==> config.mk <==
export PLATFORM = asap7
export DESIGN_NAME = request_unit_flat
export DESIGN_NICKNAME = d
export VERILOG_FILES = /design/src/rtl/cpu_types_pkg.sv /design/src/rtl/request_unit_if.sv /design/src/rtl/request_unit_sat_counter.sv /design/src/rtl/request_unit.sv /design/src/flat_wrapper.sv
export SDC_FILE = /design/constraint.sdc
export NUM_CORES = 1
export LEC_CHECK = 0
export ABC_AREA = 1
export BUFFER_PORTS_ARGS = -buffer_cell BUFx2_ASAP7_75t_R
export CORE_ASPECT_RATIO = 0.75
export CORE_UTILIZATION = 42
export CORNER = BC
export CTS_BUF_LIST = BUFx16f_ASAP7_75t_R
export CTS_CLUSTER_SIZE = 8
export DETAILED_ROUTE_END_ITERATION = 7
export GPL_ROUTABILITY_DRIVEN = 0
export SYNTH_ARGS = -nofsm -noshare
export SYNTH_HDL_FRONTEND = slang
export SYNTH_SLANG_ARGS = --single-unit
export TNS_END_PERCENT = 100
==> constraint.sdc <==
# times in ps, capacitances in fF
create_clock -name CLK -period 460 [get_ports CLK]
set_input_delay 23 -clock CLK [delete_from_list [all_inputs] [get_ports CLK]]
set_output_delay 23 -clock CLK [all_outputs]
set_load 2 [all_outputs]
==> src/rtl/cpu_types_pkg.sv <==
// cpu_types_pkg: shared request-unit state encoding and watchdog default
package cpu_types_pkg;
    typedef enum logic [1:0] {
        REQ_FETCH = 2'd0,
        REQ_DATA  = 2'd1,
        REQ_HALT  = 2'd2
    } req_state_t;
    localparam int REQ_WD_DEFAULT = 1024;
endpackage

==> src/rtl/request_unit_if.sv <==
// request_unit_if: control/cache handshake bundle between decoder, request unit and cache
interface request_unit_if #(parameter int CNT_W = 32);
    logic             iREN;
    logic             memtoReg;
    logic             memWr;
    logic             halt;
    logic             ihit;
    logic             dhit;
    logic             imemREN;
    logic             dmemREN;
    logic             dmemWEN;
    logic             pc_en;
    logic             halted;
    logic             wd_err;
    logic [CNT_W-1:0] stall_cnt;
    modport master (
        output iREN, memtoReg, memWr, halt, ihit, dhit,
        input  imemREN, dmemREN, dmemWEN, pc_en, halted, wd_err, stall_cnt
    );
    modport slave (
        input  iREN, memtoReg, memWr, halt, ihit, dhit,
        output imemREN, dmemREN, dmemWEN, pc_en, halted, wd_err, stall_cnt
    );
endinterface

==> src/rtl/request_unit_sat_counter.sv <==
// req_sat_counter: saturating up-counter with synchronous clear (clear beats enable)
module req_sat_counter #(
    parameter int W = 8
) (
    input  logic         clk,
    input  logic         rst_n,
    input  logic         en_i,
    input  logic         clr_i,
    output logic [W-1:0] cnt_o
);
    logic [W-1:0] cnt_q, cnt_d;

    // Next count: clear, else increment unless already all-ones
    always_comb cnt_d = clr_i ? '0 : (en_i && !(&cnt_q)) ? cnt_q + 1'b1 : cnt_q;

    // Count register
    always_ff @(posedge clk or negedge rst_n)
        if (!rst_n) cnt_q <= '0;
        else        cnt_q <= cnt_d;

    assign cnt_o = cnt_q;
endmodule

==> src/rtl/request_unit.sv <==
// request_unit: turns decoded memory/halt controls into cache requests and releases the PC on hit.
// Optional data-request watchdog enabled by defining REQUEST_WATCHDOG_EN.
module request_unit
    import cpu_types_pkg::*;
#(
    parameter int WD_CYCLES = REQ_WD_DEFAULT,
    parameter int CNT_W     = 32
) (
    input  logic            CLK,
    input  logic            nRST,
    request_unit_if.slave   ru
);
    req_state_t state_q, state_d;
    logic       rd_q, rd_d, wr_q, wr_d;
    logic       is_mem, fetch_to_data, data_wait, wd_fire;

    assign is_mem        = ru.memtoReg | ru.memWr;
    assign fetch_to_data = (state_q == REQ_FETCH) && ru.ihit && !ru.halt && is_mem;
    assign data_wait     = (state_q == REQ_DATA) && !ru.dhit;

    // State register
    always_ff @(posedge CLK or negedge nRST)
        if (!nRST) state_q <= REQ_FETCH;
        else       state_q <= state_d;

    // Next-state: halt beats memory ops on ihit; dhit beats the watchdog; HALT only exits via reset
    always_comb begin
        state_d = state_q;
        case (state_q)
            REQ_FETCH: state_d = !ru.ihit ? REQ_FETCH : ru.halt ? REQ_HALT : is_mem ? REQ_DATA : REQ_FETCH;
            REQ_DATA:  state_d = ru.dhit ? REQ_FETCH : wd_fire ? REQ_HALT : REQ_DATA;
            default:   state_d = REQ_HALT;
        endcase
    end

    // Access type latched at ihit; load wins an illegal load+store decode, cleared on leaving DATA
    always_comb begin
        rd_d = fetch_to_data ? ru.memtoReg : (state_d == REQ_DATA) ? rd_q : 1'b0;
        wr_d = fetch_to_data ? (ru.memWr & ~ru.memtoReg) : (state_d == REQ_DATA) ? wr_q : 1'b0;
    end

    // Type registers
    always_ff @(posedge CLK or negedge nRST)
        if (!nRST) begin
            rd_q <= 1'b0;
            wr_q <= 1'b0;
        end else begin
            rd_q <= rd_d;
            wr_q <= wr_d;
        end

    // Output decode from current state; pc_en retires in the hit cycle itself
    always_comb begin
        ru.imemREN = (state_q == REQ_FETCH) ? ru.iREN : 1'b0;
        ru.dmemREN = (state_q == REQ_DATA) & rd_q;
        ru.dmemWEN = (state_q == REQ_DATA) & wr_q;
        ru.pc_en   = ((state_q == REQ_FETCH) & ru.ihit & ~ru.halt & ~is_mem) | ((state_q == REQ_DATA) & ru.dhit);
        ru.halted  = (state_q == REQ_HALT);
    end

    req_sat_counter #(.W(CNT_W)) u_stall (
        .clk   (CLK),
        .rst_n (nRST),
        .en_i  (data_wait),
        .clr_i (1'b0),
        .cnt_o (ru.stall_cnt)
    );

`ifdef REQUEST_WATCHDOG_EN
    localparam int WD_W = $clog2(WD_CYCLES + 1);
    logic [WD_W-1:0] wd_cnt;
    logic            wd_err_q;

    // Fires in the WD_CYCLES-th consecutive DATA cycle without dhit
    assign wd_fire = data_wait && (wd_cnt == WD_W'(WD_CYCLES - 1));

    req_sat_counter #(.W(WD_W)) u_wd (
        .clk   (CLK),
        .rst_n (nRST),
        .en_i  (data_wait),
        .clr_i (fetch_to_data),
        .cnt_o (wd_cnt)
    );

    // Sticky watchdog error flag
    always_ff @(posedge CLK or negedge nRST)
        if (!nRST) wd_err_q <= 1'b0;
        else       wd_err_q <= wd_err_q | wd_fire;

    assign ru.wd_err = wd_err_q;
`else
    assign wd_fire   = 1'b0;
    assign ru.wd_err = 1'b0;
`endif
endmodule

==> src/flat_wrapper.sv <==
// flat-port wrapper written by rule: the top's interface ports become plain ports
module request_unit_flat import cpu_types_pkg::*;
#(
    parameter int WD_CYCLES = REQ_WD_DEFAULT,
    parameter int CNT_W     = 32
)
  (CLK, nRST, ru_iREN, ru_memtoReg, ru_memWr, ru_halt, ru_ihit, ru_dhit, ru_imemREN, ru_dmemREN, ru_dmemWEN, ru_pc_en, ru_halted, ru_wd_err, ru_stall_cnt);
  request_unit_if #(.CNT_W(CNT_W)) ru_i ();
  input  logic CLK;
  input  logic nRST;
  input wire logic [$bits(ru_i.iREN)-1:0] ru_iREN;
  input wire logic [$bits(ru_i.memtoReg)-1:0] ru_memtoReg;
  input wire logic [$bits(ru_i.memWr)-1:0] ru_memWr;
  input wire logic [$bits(ru_i.halt)-1:0] ru_halt;
  input wire logic [$bits(ru_i.ihit)-1:0] ru_ihit;
  input wire logic [$bits(ru_i.dhit)-1:0] ru_dhit;
  output wire logic [$bits(ru_i.imemREN)-1:0] ru_imemREN;
  output wire logic [$bits(ru_i.dmemREN)-1:0] ru_dmemREN;
  output wire logic [$bits(ru_i.dmemWEN)-1:0] ru_dmemWEN;
  output wire logic [$bits(ru_i.pc_en)-1:0] ru_pc_en;
  output wire logic [$bits(ru_i.halted)-1:0] ru_halted;
  output wire logic [$bits(ru_i.wd_err)-1:0] ru_wd_err;
  output wire logic [$bits(ru_i.stall_cnt)-1:0] ru_stall_cnt;
  assign ru_i.iREN = ru_iREN;
  assign ru_i.memtoReg = ru_memtoReg;
  assign ru_i.memWr = ru_memWr;
  assign ru_i.halt = ru_halt;
  assign ru_i.ihit = ru_ihit;
  assign ru_i.dhit = ru_dhit;
  assign ru_imemREN = ru_i.imemREN;
  assign ru_dmemREN = ru_i.dmemREN;
  assign ru_dmemWEN = ru_i.dmemWEN;
  assign ru_pc_en = ru_i.pc_en;
  assign ru_halted = ru_i.halted;
  assign ru_wd_err = ru_i.wd_err;
  assign ru_stall_cnt = ru_i.stall_cnt;
  request_unit #(.WD_CYCLES(WD_CYCLES), .CNT_W(CNT_W)) u_core (.CLK(CLK), .nRST(nRST), .ru(ru_i));
endmodule
# ---- Word-level counts from Yosys, hierarchy flattened
# Cells that the tools add are included.
dict set report word_totals {
  reg_bits 36
  latch_bits 0
  mem_bits_rw 0
  romBits 0
  memories 0
}
dict set report classes {
  add_sub_neg 1
  mul 0
  n_div 0
  n_lt_le_gt_ge 0
  n_eq_ne 4
  shifts 0
  muxes 9
  n_bitwise 12
  reduce_logical 10
}
# op n
set op_table {}
lappend op_table {{adder 32 x 1 -> 32 bit, second input constant} 1}
lappend op_table {{AND reduction 32 bit} 1}
lappend op_table {{AND 1 bit} 7}
lappend op_table {{2-to-1 mux 1 bit} 6}
lappend op_table {{logical AND 1 bit} 5}
lappend op_table {{== test 2 x 1 -> 1 bit, second input constant} 2}
lappend op_table {{2-to-1 mux 2 bit} 2}
lappend op_table {{case mux 2 bit (2 select lines)} 1}
lappend op_table {{logical NOT 1 bit} 3}
lappend op_table {{NOT 1 bit} 3}
lappend op_table {{== test 2 bit, second input constant} 1}
lappend op_table {{logical NOT 2 bit} 1}
lappend op_table {{inequality test 2 x 1 -> 1 bit, second input constant} 1}
lappend op_table {{bitwise OR 1 bit} 2}

# ---- Logic depth before layout (Yosys ltp)
dict set report logic_depth {
  depth_word 8
  ltp_mapped 9
  mapped_depth_nobuf 9
}

# ---- Hierarchy
# From an unflattened synthesis, not the netlist that was laid out.
dict set report unflattened {
  hier_cells 378
  hier_area_um2 46.889
}
# module n_inst cells_each area_each_um2 seq_area_each_um2
set by_module_without_submodules {}
lappend by_module_without_submodules {req_sat_counter 1 342 42.719 12.131}
lappend by_module_without_submodules {request_unit 1 36 4.170 1.516}

# ---- Worst setup path after synthesis
# Ideal clock, no wire load.
dict set report synth_timing {
  kind {reg-to-reg}
  from {register u_core.u_stall.cnt_q[4] (netlist: u_core.u_stall.cnt_o[4])}
  to {register u_core.u_stall.cnt_q[10] (netlist: u_core.u_stall.cnt_o[10])}
  setup_ps 14.7
  arrival_ps 198.1
  path_slack_ps 247.2
  path_stages_with_launch 9
  cell_sequence {DFFASRHQNx1 > NOR2x1 > NAND2x1 > NOR2x2 > AND2x2 > NAND2x2 > BUFx6f > NAND2x1 > XOR2x2}
}
dict set report synth_between {
  elab_chain_cells 3
  word_cells_on_any_way 4
  classes_between {1 x add/sub; 3 x reduce/logical}
}
# element line
set synth_lines {}
lappend synth_lines {{start: declaration} request_unit_sat_counter.sv:11} ;# logic [W-1:0] cnt_q, cnt_d;
lappend synth_lines {{start signal: assignment} request_unit_sat_counter.sv:19} ;# else cnt_q <= cnt_d;
lappend synth_lines {{parallel branches: the longest is 3 deep, another holds adder 32 x 1 -> 32 bit} n/a}
# Parallel ways; which one is timed is not known.
# A chain may end at the register's enable or synchronous reset.

# ---- Worst setup path after layout
dict set report layout_timing {
  from {register u_core.u_stall.cnt_q[3] (netlist: u_core.u_stall.cnt_o[3])}
  to {register u_core.u_stall.cnt_q[0] (netlist: u_core.u_stall.cnt_o[0])}
}
dict set report layout_between {
  elab_chain_cells 3
}
# element line
set layout_lines {}
lappend layout_lines {{AND reduction 32 bit} request_unit_sat_counter.sv:14} ;# always_comb cnt_d = clr_i ? '0 : (en_i && !(&cnt_q)) ? cnt_q + 1'b1 : cnt_q;
lappend layout_lines {{logical NOT 1 bit} request_unit_sat_counter.sv:14}
lappend layout_lines {{logical AND 1 bit} request_unit_sat_counter.sv:14}
# No other way between the ends.

==> flow_summary.yaml <==
logic_synthesis:
  syn-cell-area_um2: 41.4
  synth_top_cell_area_share: 0.330
  ys.warnings.count: 1
  netlist_instances: 331
  yosys-top-cells-area: "DFFASRHQNx1 33%, NOR2x1 15%, NAND2x1 14%"
  yosys.area.top_type: "DFFASRHQNx1"
  synth_seq_cells: 36
  postSynthAreaPerCell_um2: 0.125
  ys_types: 26
  ys_seq_area_frac: 0.330
pwr:
  p_leak_nw: 26.3
  pwr-share-seq: 0.299
  switching_share: 0.377
  comb_power_share: 0.305
  vdd_drop_max_v: 0.00220
  p_per_area_nw_per_um2: 7950
  switching_power_mw: 0.147
  p_total_mw: 0.390
  intPower_mw: 0.243
  power_frac_clock: 0.395
sta:
  rsz0062_at_grt: "no"
  fin_crit_ps: 261
  setup_slack_ps: 199
  clock-skew-final_ps: 2.59
  drv_slew: 0
  worst_slew_pin_slew_ps: 168
  finalSetupViolCount: 0
  period_share: 0.568
  fin_tns_setup_ps: 0
  slew_headroom: 0.476
  clock.fmax_ghz: 3.83
  hold_viol: 0
critical_path:
  critPathMaxStageDelay_ps: 77
  startpoint_type: "register"
  endpoint_kind: "register"
  path_cells: "NOR2x2, NAND2x2, NOR2x2, NAND2x2, OAI21x1, XOR2x2"
  cp_max_fo: 17
  crit_family: "compound AO/OA/AOI/OAI gates"
  critPathKind: "register to register"
  crit_required_ps: 477
  arrival_ps: 279
  crit_buf_inv: 0
  crit_path_top_delay_cell: "OAI21x1"
  r2r_slack_ps: 199
floorplan:
  fp-row-count: 31
  start_util: 0.434
  coreArea_um2: 95.4
  ios: 46
  die_h_um: 10.6
  die_x_um: 13.5
  die_area_um2: 143
place:
  place_worst_setup_slack_ps: 199
  io_buffers: 44
  dp_cells: 468
  hpwl_um: 664
grt:
  grt_pass1_vias: 2758
  grt_pass1_wl_um: 1310
  grt_overflow: 0
  track_usage: 0.0743
  grt_max_degree: 37
routing:
  wl_um: 817
  wire_per_inst_um: 1.72
  drc: 0
  drt_iter0_drc: 32
  drtAntennaViolNets: 0
  vias: 2799
  viasPerCell: 5.88
  dr.pass1.iters: 2
min_path:
  min_path_type: "input pin to register"
clock_network:
  cts_sinks: 36
  clkTransAtPathRegs_ps: 8
  cts_tree: "done"
  clock_latency_ps: 32
  post-cts-setup-buffers: 0
  cts_resized: 0
  cts.htree.levels: 2
  cts_hold_buffers: 0
  cts.path.max_buffers: 2
  cts-root-buf: "BUFx16f"
  cts_buffers: 5
run_status:
  status: "finished clean"
cells_and_area:
  area_growth_syn_to_layout_pct: 18.8
  num-fill-cells: 576
  drive_above_1_share: 0.242
  fin_nets: 421
  final_cells: 476
  antenna_cells: 0
job:
  drv_cap: 0
==> layer usage <==
layer | global-route usage | wire (µm) | vias up
M1 | - | - | 1121
M2 | 0.175 | 367 | 1544
M3 | 0.140 | 367 | 104
M4 | 0.0292 | 58 | 30
M5 | 0.0198 | 24 | 0
M6 | 0 | 0 | 0
M7 | 0 | 0 | -
==> Yosys cell counts, drive strengths merged <==
library cell   n
AND2          11
AND3           7
AND4           1
AO21           3
AO32           3
AOI21         13
BUF            4
DFFASRHQN     36
INV           52
NAND2         74
NAND3          5
NOR2          77
NOR3           8
OA21           1
OAI21         11
OR2            2
OR3            1
TIEHI          1
TIELO          1
XOR2          20
==> power groups by stage <==
stage	registers (mW)	clock network, mW	logic (mW)
finish	0.117	0.154	0.119
global route	0.118	0.160	0.125
CTS	0.117	0.155	0.120
detailed placement	0.118	0	0.120
global placement	0.118	0	0.119
floorplan	0.117	0	0.0967
==> through the flow <==
stage	area [µm²]	utilization	hold slack [ps]
floorplan	42.9	-	6.10
global placement	47.3	0.496	38.6
detailed placement	47.3	0.496	39.1
CTS	49.1	0.515	3.99
global route	49.1	0.515	4.71
finish	49.1	0.515	5.68
==> flip-flops by register name (all words and copies together), names as in the netlist <==
signal                flops
u_core.rd_q               1
u_core.state_q            2
u_core.u_stall.cnt_o     32
u_core.wr_q               1
==> area by class of cell <==
| type | count | area [µm²] | area share |
|---|---|---|---|
| Multi-Input combinational cell | 237 | 24.8 | 0.504 |
| Sequential cell | 36 | 13.6 | 0.278 |
| Timing Repair Buffer | 44 | 3.21 | 0.0653 |
| Inverter | 52 | 2.29 | 0.0466 |
| Tap cell | 62 | 1.81 | 0.0368 |
| Tie cell | 37 | 1.62 | 0.0329 |
| Clock buffer | 5 | 1.60 | 0.0327 |
| Clock inverter | 3 | 0.175 | 0.00356 |
==> placed cells by master (no fill, tap or decap) <==
cell type,n
AND2x2,11
AND3x1,7
AND4x1,1
AO21x1,3
AO32x1,3
AOI21x1,13
BUFx16f,5
BUFx2,44
DFFASRHQNx1,36
INVx1,52
INVx2,2
INVx3,1
NAND2x1,65
NAND2x2,9
NAND3x1,5
NOR2x1,72
NOR2x2,5
NOR3x1,8
OA21x2,1
OAI21x1,11
OR2x2,2
OR3x1,1
TIEHIx1,36
TIELOx1,1
XOR2x2,20
==> cells by family after synthesis <==
logic type      Yosys count  share of synthesized area
simple gates            186                      0.436
xor+xnor                 20                     0.0775
other cells               2                    0.00211
buf+inv                  56                     0.0691
flops                    36                      0.330
compound gates           31                     0.0849
==> final timing paths <==
| kind | cells after the start | startpoint | to |
|---|---|---|---|
| setup / recovery | 6 | u_core.u_stall.cnt_o[3]$_DFFE_PN0P_ | u_core.u_stall.cnt_o[0]$_DFFE_PN0P_ |
| hold / removal | 2 | ru_halt | u_core.state_q[1]$_DFF_PN0_ |
| hold reg to reg | 2 | u_core.wr_q$_DFFE_PN0P_ | u_core.wr_q$_DFFE_PN0P_ |
| setup reg to reg | 6 | u_core.u_stall.cnt_o[3]$_DFFE_PN0P_ | u_core.u_stall.cnt_o[0]$_DFFE_PN0P_ |
| min in group asynchronous | 1 | nRST | u_core.u_stall.cnt_o[6]$_DFFE_PN0P_ |
| max in group asynchronous | 1 | nRST | u_core.u_stall.cnt_o[22]$_DFFE_PN0P_ |
No activity file was read; power rests on OpenSTA's default activity.
